<file path="src/rtl/split_access_lsu.sv">
// Load/store unit between the memory stage and a handshaked data bus: lane steering,
// strobes, load extension, and two-beat splitting of accesses that cross a bus word.
module split_access_lsu #(
  parameter int XLEN           = 32,
  parameter int ADDR_W         = 32,
  parameter int MISALIGN_SPLIT = 1
) (
  input  logic              clk,
  input  logic              rst_n,
  input  logic              cpu_req,
  output logic              cpu_ready,
  input  logic [ADDR_W-1:0] cpu_addr,
  input  logic              cpu_we,
  input  logic [2:0]        cpu_rwtype,
  input  logic [XLEN-1:0]   cpu_wdata,
  output logic [XLEN-1:0]   cpu_rdata,
  output logic              cpu_done,
  output logic              cpu_fault,
  output logic              mem_req,
  input  logic              mem_gnt,
  output logic [ADDR_W-1:0] mem_addr,
  output logic              mem_we,
  output logic [XLEN/8-1:0] mem_be,
  output logic [XLEN-1:0]   mem_wdata,
  input  logic              mem_rvalid,
  input  logic [XLEN-1:0]   mem_rdata
);
  localparam int NB = XLEN / 8;
  localparam int OW = $clog2(NB);

  localparam logic [2:0] BYTE   = 3'b000;
  localparam logic [2:0] HALF   = 3'b001;
  localparam logic [2:0] WORD   = 3'b010;
  localparam logic [2:0] DWORD  = 3'b011;
  localparam logic [2:0] BYTE_U = 3'b100;
  localparam logic [2:0] HALF_U = 3'b101;
  localparam logic [2:0] WORD_U = 3'b110;

  typedef enum logic [2:0] {IDLE, BEAT0, WAIT0, BEAT1, WAIT1, FAULT, DONE} state_t;
  state_t state_reg;

  logic              we_reg;
  logic [2:0]        type_reg;
  logic [OW-1:0]     off_reg;
  logic              cross_reg;
  logic [NB-1:0]     be1_reg;
  logic [XLEN-1:0]   wdata1_reg;
  logic [XLEN-1:0]   rdata0_reg;

  function automatic logic [3:0] size_of(input logic [2:0] t);
    case (t)
      HALF, HALF_U: size_of = 4'd2;
      WORD, WORD_U: size_of = 4'd4;
      DWORD:        size_of = 4'd8;
      default:      size_of = 4'd1;
    endcase
  endfunction

  logic [OW-1:0]     req_off;
  logic [3:0]        req_size;
  logic              req_cross, req_mis, req_illegal, req_fault;
  logic [NB-1:0]     size_mask;
  logic [2*NB-1:0]   be_wide;
  logic [2*XLEN-1:0] wdata_wide;

  logic [3:0]        cur_size;
  logic [XLEN-1:0]   rd_keep;
  logic [XLEN-1:0]   rd_lo, rd_hi, rd_raw, rd_ext;
  logic [2*XLEN-1:0] rd_wide;
  logic              rd_msb;

  assign cpu_ready = (state_reg == IDLE);
  assign cur_size  = size_of(type_reg);

  // Per-lane masks: lanes below the access size for the incoming and the in-flight access.
  genvar gi;
  generate
    for (gi = 0; gi < NB; gi++) begin : g_lane
      assign size_mask[gi]     = (gi < int'(req_size));
      assign rd_keep[8*gi +: 8] = {8{gi < int'(cur_size)}};
    end
  endgenerate

  always_comb begin
    req_off     = cpu_addr[OW-1:0];
    req_size    = size_of(cpu_rwtype);
    req_cross   = (5'(req_off) + 5'(req_size)) > 5'(NB);
    req_mis     = (4'(req_off) & (req_size - 4'd1)) != 4'd0;
    req_illegal = (cpu_rwtype == 3'b111) || (cpu_we && cpu_rwtype[2]) ||
                  ((XLEN == 32) && ((cpu_rwtype == DWORD) || (cpu_rwtype == WORD_U)));
    req_fault   = req_illegal || (req_mis && (MISALIGN_SPLIT == 0));
    // Upper halves of the shifted mask/data are exactly what the second beat carries.
    be_wide     = {{NB{1'b0}}, size_mask} << req_off;
    wdata_wide  = {{XLEN{1'b0}}, cpu_wdata} << {req_off, 3'b000};
  end

  always_comb begin
    rd_lo   = (state_reg == WAIT1) ? rdata0_reg : mem_rdata;
    rd_hi   = (state_reg == WAIT1) ? mem_rdata : '0;
    rd_wide = {rd_hi, rd_lo} >> {off_reg, 3'b000};
    rd_raw  = rd_wide[XLEN-1:0];
    case (cur_size)
      4'd1:    rd_msb = rd_raw[7];
      4'd2:    rd_msb = rd_raw[15];
      4'd4:    rd_msb = rd_raw[31];
      default: rd_msb = rd_raw[XLEN-1];
    endcase
    rd_ext = (rd_raw & rd_keep) | ((!type_reg[2] && rd_msb) ? ~rd_keep : '0);
  end

  always_ff @(posedge clk or negedge rst_n) begin
    if (!rst_n) begin
      state_reg  <= IDLE;
      cpu_rdata  <= '0;
      cpu_done   <= 1'b0;
      cpu_fault  <= 1'b0;
      mem_req    <= 1'b0;
      mem_we     <= 1'b0;
      mem_be     <= '0;
      mem_addr   <= '0;
      mem_wdata  <= '0;
      we_reg     <= 1'b0;
      type_reg   <= BYTE;
      off_reg    <= '0;
      cross_reg  <= 1'b0;
      be1_reg    <= '0;
      wdata1_reg <= '0;
      rdata0_reg <= '0;
    end else begin
      cpu_done  <= 1'b0;
      cpu_fault <= 1'b0;
      case (state_reg)
        IDLE: if (cpu_req) begin
          we_reg     <= cpu_we;
          type_reg   <= cpu_rwtype;
          off_reg    <= req_off;
          cross_reg  <= req_cross;
          be1_reg    <= be_wide[2*NB-1:NB];
          wdata1_reg <= wdata_wide[2*XLEN-1:XLEN];
          if (req_fault) begin
            state_reg <= FAULT;
          end else begin
            state_reg <= BEAT0;
            mem_req   <= 1'b1;
            mem_we    <= cpu_we;
            mem_addr  <= {cpu_addr[ADDR_W-1:OW], {OW{1'b0}}};
            mem_be    <= be_wide[NB-1:0];
            mem_wdata <= wdata_wide[XLEN-1:0];
          end
        end
        BEAT0: if (mem_gnt) begin
          mem_req   <= 1'b0;
          state_reg <= WAIT0;
        end
        WAIT0: if (mem_rvalid) begin
          rdata0_reg <= mem_rdata;
          if (cross_reg) begin
            state_reg <= BEAT1;
            mem_req   <= 1'b1;
            mem_addr  <= mem_addr + ADDR_W'(NB);
            mem_be    <= be1_reg;
            mem_wdata <= wdata1_reg;
          end else begin
            state_reg <= DONE;
            cpu_done  <= 1'b1;
            cpu_rdata <= we_reg ? '0 : rd_ext;
          end
        end
        BEAT1: if (mem_gnt) begin
          mem_req   <= 1'b0;
          state_reg <= WAIT1;
        end
        WAIT1: if (mem_rvalid) begin
          state_reg <= DONE;
          cpu_done  <= 1'b1;
          cpu_rdata <= we_reg ? '0 : rd_ext;
        end
        FAULT: begin
          state_reg <= DONE;
          cpu_done  <= 1'b1;
          cpu_fault <= 1'b1;
          cpu_rdata <= '0;
        end
        DONE:    state_reg <= IDLE;
        default: state_reg <= IDLE;
      endcase
    end
  end
endmodule

</file>
<file path="config.mk">
export PLATFORM = ihp-sg13g2
export DESIGN_NAME = split_access_lsu
export DESIGN_NICKNAME = d
export VERILOG_FILES = /design/src/rtl/split_access_lsu.sv
export SDC_FILE = /design/constraint.sdc
export NUM_CORES = 1
export LEC_CHECK = 0
export ABC_AREA = 1
export BUFFER_PORTS_ARGS = -buffer_cell sg13g2_buf_2
export CAP_MARGIN = 20
export CORE_UTILIZATION = 40
export DETAILED_ROUTE_END_ITERATION = 16
export SLEW_MARGIN = 10
export SYNTH_ARGS = -nofsm -noshare
export SYNTH_HDL_FRONTEND = slang
export SYNTH_SLANG_ARGS = --single-unit
export TNS_END_PERCENT = 30
</file>
<file path="constraint.sdc">
create_clock -name clk -period 4.54 [get_ports clk]
set_input_delay 0.454 -clock clk [delete_from_list [all_inputs] [get_ports clk]]
set_output_delay 0.454 -clock clk [all_outputs]
set_load 0.02 [all_outputs]
</file>
==> reports/qor.csv, run 1 <==
metric,value,unit
r2r_end,mem_addr[30],
nets,1638,
ir_drop,0.00855,V
numCtsBuffers,49,
grt_max_degree,17,
place.gp.congestion,0.573,
p_per_area,335,nW/um2
postSynthCellCount,1219,
clk_latency,0.37,ns
post-cts-setup-buffers,0,
grt_util_metal4,0.112,%
grt_busiest_layer,Metal2,
n_tap_cell,0,
cp_max_fo,5,
yosysTopAreaCell,dfrbpq_1,
grt_pass1_wl,63500,um
hold_end,state_reg[2],
hp-start,mem_rvalid,
nFillCells,2552,
worst_setup_path_end_kind,register,
setup_slack,2.01,ns
yosysWarnings,1,
yosysTopAreaCellShare,48.9,%
relSlewSlack,84.4,%
fp.dieW,242,um
seq_area_frac_synth,48.9,%
tightest_slew,0.392,ns
htree_levels,5,
violations,fanout limit,
leakage,1430,nW
rsz0062_at_grt,false,
routed_via_density,6.07,
drcViolationCount,0,
vias,9354,
start_util,40.6,%
first_iter_violations,683,
io_buffers,207,
coreArea,42100,um2
ant_nets,0,
regToRegStartpoint,mem_addr[3],
required,4.78,ns
clkTransAtPathRegs,0.03,ns
post_cts_resize_count,0,
synth_cell_type_count,26,
drv_slew,0,
finalCritPeriodShare,55.7,%
dieArea,58500,um2
use_metal3,14.4,%
placement_rows,54,
clock_sinks,171,
multiInputGateArea,7240,um2
synth_area,17100,um2
fin_setup_tns,0,ns
hold_buffers,0,
clk_path_buf_depth,3,
io_pins,210,
synth.area.top_cells,"dfrbpq_1 (49%), o21ai_1 (13%), nand2_1 (8.9%), a21oi_1 (5.4%), inv_1 (4.8%)",
cts-root-buf,buf_8,
syn2layout_area_growth,22.1,%
r2r_setup_slack,2.01,ns
syn_avg_cell_area,14.0,um2
setup_violations,0,
firstDrtPassIters,5,
drv_fanout,1,
cts_tree,done,
min_path_cells,2,
antenna_found_initial,0,
seq_area,8380,um2
status,"finished, violations left",
synth-seq-cells,171,
cap_violations,0,
pre_cts_slack,2.05,ns
hpwl,34000,um
skew,0.0105,ns
routed_wl,41600,um
grt_pass1_vias,9346,
hold_class,in -> reg,
path_class,reg -> reg,
fmax,395,MHz
start_kind,register,
hold_viol,0,
drive_gt1_share,17.1,%
totalPowerFinal,0.00700,W
die_h,242,um
cp.arrival,2.77,ns
diodes,0,
rr_worst_depth,13,
overflow,0,
fin_crit,2.53,ns
grtUsageTotal,9.36,%
wl_per_cell,27.0,um
grtUsagemetal2,23.9,%
==> Yosys cell counts, drive strengths merged <==
cell,number
o21ai,251
tielo,1
dfrbpq,171
xor2,1
a21oi,101
mux2,9
a21o,21
nor2,68
a221oi,8
buf,83
nand2b,22
nor4,1
nand2,211
nand3,25
nand3b,1
xnor2,5
a22oi,45
inv,151
nand4,5
nor3,28
nor2b,11
==> cells by family (layout without fill, tap and decap cells) <==
group,after synthesis,after routing,synth area share (%)
AOI/OAI and AO/OA,426,426,23.7
and+or+nand+nor,372,372,17.1
buffers and inverters,234,556,8.70
DFF,171,171,48.9
muxes,9,9,0.954
xor gates and xnor gates,6,6,0.509
other,1,2,0.0424
==> worst max path at each step <==
stage          cells past startpoint     startpoint  slack, ns             to
6_report                          13    mem_addr[3]       2.01   mem_addr[30]
5_1_grt                           15    mem_addr[3]       1.81   mem_addr[31]
4_1_cts                           13    mem_addr[3]       2.06   mem_addr[30]
3_5_place_dp                      14  cpu_rwtype[2]       2.05  mem_wdata[26]
3_3_place_gp                      14  cpu_rwtype[2]       2.17  mem_wdata[22]
2_1_floorplan                     16    mem_addr[3]       2.50   mem_addr[31]
==> power by group <==
| group | total, W | internal, W | switching [W] |
|---|---|---|---|
| combinational | 0.00225 | 0.000783 | 0.00146 |
| sequential | 0.00321 | 0.00295 | 0.000255 |
| clock | 0.00155 | 0.00105 | 0.000494 |
==> cell type report <==
cell class                 count  share of cell area (%)
clock buffer                  49                    7.20
timing repair buffer         345                    13.8
tie                            2                  0.0695
clock inverter                11                   0.286
inverter                     151                    3.93
sequential                   171                    40.1
multi-input combinational    813                    34.7
==> worst max-delay path, stage by stage (launching register included) <==
cell and delay [ns]:
dfrbpq_1 0.21, nand2_2 0.08, nor3_2 0.12, nand4_1 0.23
nor3_2 0.13, nand4_1 0.23, nor3_2 0.18, nand4_1 0.24
nor3_2 0.17, nand4_1 0.33, nor3_2 0.21, xor2_1 0.15
nor2_1 0.05, o21ai_1 0.08
==> layout by cell type (no fill, tap or decap), types with 8 or more instances in the layout <==
cell      synthesis  routed
o21ai_1         251     251
nand2_1         209     209
buf_2             2     207
dfrbpq_1        171     171
inv_1           151     162
buf_1            75     138
a21oi_1         101     101
nor2_1           68      68
a22oi_1          45      45
buf_8             2      33
nand3_1          25      25
nor3_1           23      23
nand2b_1         22      22
a21o_1           21      21
buf_16            0      16
nor2b_1          11      11
mux2_1            9       9
a221oi_1          8       8
==> stage by stage <==
stage / hold slack (ns) / std cells / area, um2 / util [%]
2_1_floorplan: 0.268 / 1220 / 17100 / -
4_1_cts: 0.243 / 1542 / 20900 / 49.6
5_1_grt: 0.229 / 1542 / 20900 / 49.6
3_5_place_dp: 0.282 / 1482 / 19300 / 45.9
6_report: 0.264 / 1542 / 20900 / 49.6
3_3_place_gp: 0.279 / 1482 / 19300 / 45.9
==> metal layers <==
metal   routed length, um  share of wire [%]
Metal2              22000                 53
Metal3              18000                 43
Metal4               1650                4.0
Metal5                  3             0.0072
(Power assumes the default switching activity.)
==> run 2: changes to the inputs <==
clock period = 2.2 ns   (was 4.54 ns; I/O delays follow)
==> run 2 against run 1 <==
Via count is 3.9% higher. Sequential cell count stayed put. Utilization is 0.69 points higher. Sequential share of layout area is 0.53 points lower. Highest routed layer unchanged. Critical path depth is 2 higher. The run still ends with fanout limit unresolved. Cell area is 1.4% higher. Routed wire length is 3.1% higher. First-iteration DRC count is 2.2% lower. Die area stayed put. Clock power is 110% higher. Combinational power is 110% higher.
==> reports/qor.csv, run 2 (same netlist as run 1, synthesis figures left out) <==
metric,value,unit,change
hold_class,in -> reg,,
hold_viol,0,,unchanged
instances_no_fill,1578,,+2.3%
nets,1674,,+2.2%
status,"finished, violations left",,
clk_latency,0.37,ns,about the same
required,2.45,ns,-2.33 ns
nFillCells,2504,,-1.9%
violations,fanout limit,,
ir_drop,0.0134,V,+57%
numCtsBuffers,49,,unchanged
drv_fanout,1,,unchanged
setup_violations,0,,unchanged
grt_busiest_layer,Metal2,,
grt_util_metal4,0.0747,%,-0.037 points
pre_cts_slack,0.0816,ns,-1.97 ns
max_stage_delay,0.20,ns,-0.13 ns
fin_util,50.3,%,+0.69 points
syn2layout_area_growth,23.8,%,
cp_cell_sequence,"nand2_2, nor3_2, nand4_1, nor3_2, nand4_1, nor3_2, nand4_1, nor3_2, nand4_1, buf_2, nor2_1, nor2_1, o21ai_1, nand3_1, nand2_1",,
wl_per_cell,27.2,um,+0.74%
routed_wl,42900,um,+3.1%
fmax,459,MHz,+16%
htree_levels,5,,unchanged
dp.cells,1504,,+1.5%
totalPowerFinal,0.0146,W,+110%
final_common_cell,o21ai_1,,
use_metal3,14.8,%,+0.34 points
grt_pass1_vias,9626,,+3.0%
ant_nets,0,,unchanged
start_kind,register,,
setup_slack,0.0204,ns,-1.99 ns
cp_max_fo,4,,-1
clk_path_buf_depth,3,,unchanged
io_buffers,207,,unchanged
routed_via_density,6.16,,+1.6%
start_util,40.6,%,unchanged
cts-root-buf,buf_8,,
grtUsageTotal,9.59,%,+0.23 points
cp_top_family,simple AND/OR/NAND/NOR gates,,
fp.dieW,242,um,unchanged
worst_setup_path_end_kind,register,,
grt_max_degree,17,,unchanged
drcViolationCount,0,,unchanged
wl_metal3,18700,um,+3.9%
n_tap_cell,0,,unchanged
antenna_found_initial,0,,unchanged
first_iter_violations,668,,-2.2%
vias,9722,,+3.9%
p_per_area,689,nW/um2,+110%
coreArea,42100,um2,unchanged
fin_crit,2.18,ns,-0.351 ns
slowest_stage,nand4_1,,
grt_pass1_wl,65300,um,+2.8%
skew,0.00902,ns,-0.00148 ns
dieArea,58500,um2,unchanged
wl_metal2,22500,um,+2.5%
overflow,0,,unchanged
placement_rows,54,,unchanged
wl_metal4,1680,um,+1.8%
clock_sinks,171,,unchanged
cap_violations,0,,unchanged
hpwl,34700,um,+2.1%
die_h,242,um,unchanged
drv_slew,0,,unchanged
relSlewSlack,89.4,%,+5.0 points
io_pins,210,,unchanged
final_cell_mix,"o21ai_1 (251), buf_2 (211), nand2_1 (209)",,
grtUsagemetal2,24.5,%,+0.65 points
path_class,reg -> reg,,
rsz0062_at_grt,true,,
cts_tree,done,,
finalCritPeriodShare,99.1,%,+43 points
holdWs,0.0305,ns,-0.233 ns
tightest_slew,0.266,ns,-0.126 ns
cp.arrival,2.43,ns,-0.34 ns
firstDrtPassIters,5,,unchanged
critPathBufInv,1,,+1
clkTransAtPathRegs,0.03,ns,about the same
place.gp.congestion,0.585,,+2.2%
drive_gt1_share,17.2,%,+0.18 points
leakage,1420,nW,-0.49%
diodes,0,,unchanged
-- run 2: power by group --
part	internal (W)	switching, W
Clock	0.00217	0.00104
Combinational	0.00166	0.00310
Sequential	0.00610	0.000526
Total	0.00993	0.00467
-- run 2: through the flow --
step	TNS (ns)	instance area (um2)
2_1_floorplan	0	17100
3_3_place_gp	0	19500
3_5_place_dp	0	19500
4_1_cts	0	21100
5_1_grt	-0.936	21200
6_report	0	21200
-- run 2: final cells by class --
type | instances | area (um2) | share of cell area (%)
multi-input cells | 813 | 7250 | 34.2
flip-flops and latches | 171 | 8380 | 39.6
inverters | 151 | 822 | 3.88
clock buffers | 49 | 1500 | 7.10
repair buffers | 381 | 3160 | 14.9
tie cells | 2 | 14.5 | 0.0685
clock inverters | 11 | 59.9 | 0.283
-- run 2: per-layer routing --
metal,part of all wire [%],vias up
Metal1,-,4894
Metal2,53,4532
Metal3,44,291
Metal4,3.9,5
Metal5,0.037,-
-- run 2: worst reg2reg max path: cells and delay by family, from the launching register on --
| family | cells | stage delay [ns] |
|---|---|---|
| flip-flops | 1 | 0.19 |
| AND/OR/NAND/NOR | 13 | 1.64 |
| buffers and inverters | 1 | 0.13 |
| AO/OA/AOI/OAI | 1 | 0.09 |
-- run 2: path summary, 6_finish.rpt --
check | start | end | slack (ns) | depth (start not counted)
max in group asynchronous | rst_n | cpu_rdata[5] | 1.33 | 4
worst max-delay path | mem_addr[3] | mem_addr[29] | 0.02 | 15
worst min register to register | mem_be[1] | mem_be[1] | 0.29 | 2
worst min-delay path | cpu_rwtype[1] | type_reg[1] | 0.03 | 3
min in group asynchronous | rst_n | type_reg[2] | 0.15 | 1
worst max register to register | mem_addr[3] | mem_addr[29] | 0.02 | 15
-- run 2: repair_timing --
action | 4_1_cts | 5_1_grt
setup buffers | 0 | 13
hold buffers | 0 | 1
gates resized for setup | 0 | 6
setup endpoints to repair | 0 | 12
hold endpoints to repair | 0 | 1
==> run 3: changes to the inputs <==
ABC_AREA = unset   (was 1)
==> run 3 against run 2 <==
The flow still finishes with violations (fanout limit). Largest cell class is now multi-input gates. Total power grew 4.7%. Critical endpoint is now cpu_rdata[11]. Synthesized cell count fell by 8.9%. Critical path depth decreased by 8. First-iteration DRC count up 4.5%.
==> reports/qor.csv, run 3 <==
metric,value,unit,change
status,"finished, violations left",,
violations,fanout limit,,
yosysTopAreaCell,dfrbpq_1,,
postSynthCellCount,1110,,-8.9%
synth_commonest_cells,"dfrbpq_1 (171), o21ai_1 (136), nand2_1 (118)",,
start_kind,register,,
seq_area_frac_synth,45.1,%,-3.8 points
coreArea,45500,um2,+8.0%
final_common_cell,buf_2,,
synth_area,18600,um2,+8.5%
drcViolationCount,0,,unchanged
cts-root-buf,buf_8,,
path_class,reg -> reg,,
hold_viol,0,,unchanged
post_cts_resize_count,0,,unchanged
critPathBufInv,2,,+1
dp.cells,1367,,-9.1%
fmax,532,MHz,+16%
tightest_slew,0.461,ns,+0.195 ns
ir_drop,0.00729,V,-46%
routed_via_density,6.71,,+8.9%
instances_no_fill,1427,,-9.6%
relSlewSlack,81.6,%,-7.8 points
synth.most_common_cell,dfrbpq_1,,
hold_end,wdata1_reg[23],,
fin_util,48.6,%,-1.7 points
antenna_found_initial,0,,unchanged
firstDrtPassIters,5,,unchanged
cp_cell_sequence,"nand2b_1, nor2_1, buf_2, buf_1, mux4_1, mux2_1, o21ai_1",,
ant_nets,0,,unchanged
post-cts-setup-buffers,0,,unchanged
drive_gt1_share,20.3,%,+3.1 points
yosysWarnings,1,,unchanged
hp-start,cpu_wdata[31],,
final_cell_mix,"buf_2 (216), dfrbpq_1 (171), buf_1 (145)",,
routed_wl,46000,um,+7.1%
vias,9572,,-1.5%
cp_max_fo,8,,+4
start_util,40.8,%,+0.17 points
ys.flop_type,dfrbpq_1,,
grt_max_degree,17,,unchanged
nets,1523,,-9.0%
place_area,20600,um2,+5.5%
diodes,0,,unchanged
cp_top_family,buffers and inverters,,
leakage,1590,nW,+12%
holdWs,0.0425,ns,+0.0120 ns
place.gp.congestion,0.579,,-1.0%
drv_fanout,1,,unchanged
syn2layout_area_growth,19.2,%,
regToRegStartpoint,state_reg[1],,
synth_cell_type_count,36,,+38%
hold_class,in -> reg,,
rr_worst_depth,7,,-8
io_buffers,207,,unchanged
drv_slew,0,,unchanged
dieArea,62700,um2,+7.2%
synth-seq-cells,171,,unchanged
worst_setup_path_end_kind,register,,
cp.arrival,2.12,ns,-0.31 ns
skew,0.00954,ns,+0.000512 ns
fin_crit,1.88,ns,-0.300 ns
overflow,0,,unchanged
synth.area.top_cells,"dfrbpq_1 (45%), mux2_1 (7.5%), o21ai_1 (6.6%), nand2_1 (4.6%), mux4_1 (4.5%)",,
rsz0062_at_grt,false,,
clk_path_buf_depth,3,,unchanged
syn_avg_cell_area,16.7,um2,+19%
cap_violations,0,,unchanged
clkTransAtPathRegs,0.03,ns,about the same
max_stage_delay,0.32,ns,+0.12 ns
finalCritPeriodShare,85.5,%,-14 points
fin_setup_tns,0,ns,unchanged
fp.dieW,250,um,+3.6%
numCtsBuffers,49,,unchanged
n_tap_cell,0,,unchanged
grtUsageTotal,9.53,%,-0.061 points
slowest_stage,buf_1,,
setup_violations,0,,unchanged
min_path_cells,3,,unchanged
r2r_setup_slack,0.32,ns,+0.30 ns
final_area,22100,um2,+4.5%
required,2.44,ns,about the same
hold_buffers,0,,unchanged
clock_sinks,171,,unchanged
wl_per_cell,32.2,um,+18%
htree_levels,5,,unchanged
placement_rows,56,,+3.7%
grt_pass1_vias,9808,,+1.9%
clk_latency,0.38,ns,about the same
io_pins,210,,unchanged
yosysTopAreaCellShare,45.1,%,-3.8 points
first_iter_violations,698,,+4.5%
cts_tree,done,,
grt_pass1_wl,69000,um,+5.7%
p_per_area,690,nW/um2,+0.19%
die_h,250,um,+3.6%
r2r_end,cpu_rdata[11],,
hpwl,36700,um,+5.8%
run 3: changes by cell type in the layout (fill, tap and decap cells not counted), moves of 28 or more:
cell and delta:
nand2_1 -91, inv_1 -83, nor2_1 -28, o21ai_1 -115
a21oi_1 -53, mux2_1 +68, nand4_1 +30
run 3: power breakdown:
| group | switching, W | internal (W) | total [W] |
|---|---|---|---|
| Combinational | 0.00293 | 0.00225 | 0.00518 |
| Sequential | 0.000727 | 0.00613 | 0.00686 |
| Clock | 0.00107 | 0.00217 | 0.00324 |
| Total | 0.00472 | 0.0106 | 0.0153 |
run 3: layout make-up:
type	instances	area, um2
repair buffers	364	3080
flip-flops and latches	171	8380
tie cells	2	14.5
multi-input cells	760	8710
fillers	2659	23400
clock buffers	49	1500
inverters	70	385
clock inverters	11	59.9
run 3: worst max path at each step:
stage	startpoint	to	slack [ns]	depth (start not counted)
after floorplan	mem_addr[2]	mem_addr[30]	0.86	9
after global placement	state_reg[0]	mem_addr[18]	0.40	7
after detailed placement	state_reg[1]	cpu_rdata[11]	0.35	7
after CTS	state_reg[1]	cpu_rdata[11]	0.34	7
after global routing	state_reg[0]	mem_addr[17]	0.21	7
final	state_reg[1]	cpu_rdata[11]	0.32	7
run 3: per-stage QoR:
stage	total power (W)	setup WS (ns)
after floorplan	0.0104	0.859
after global placement	0.0120	0.400
after detailed placement	0.0120	0.348
after CTS	0.0153	0.339
after global routing	0.0160	0.209
final	0.0153	0.320
run 3: kinds of logic after synthesis:
kind of cell	after synthesis	share of synthesized area (%)
AOI/OAI and AO/OA	294	16.2
xor gates and xnor gates	1	0.0782
buffers and inverters	178	7.93
DFF	171	45.1
muxes	99	12.0
other	1	0.0391
and+or+nand+nor	366	18.6
run 3: worst min-delay path, stage by stage:
cell and delay [ns]:
buf_2 0.07, nand2_1 0.04, o21ai_1 0.05
run 3: metal layers:
layer   track usage, %  routed length, um
Metal5               0                 19
Metal4           0.132               1420
Metal3            16.3              21900
Metal2            22.3              22600
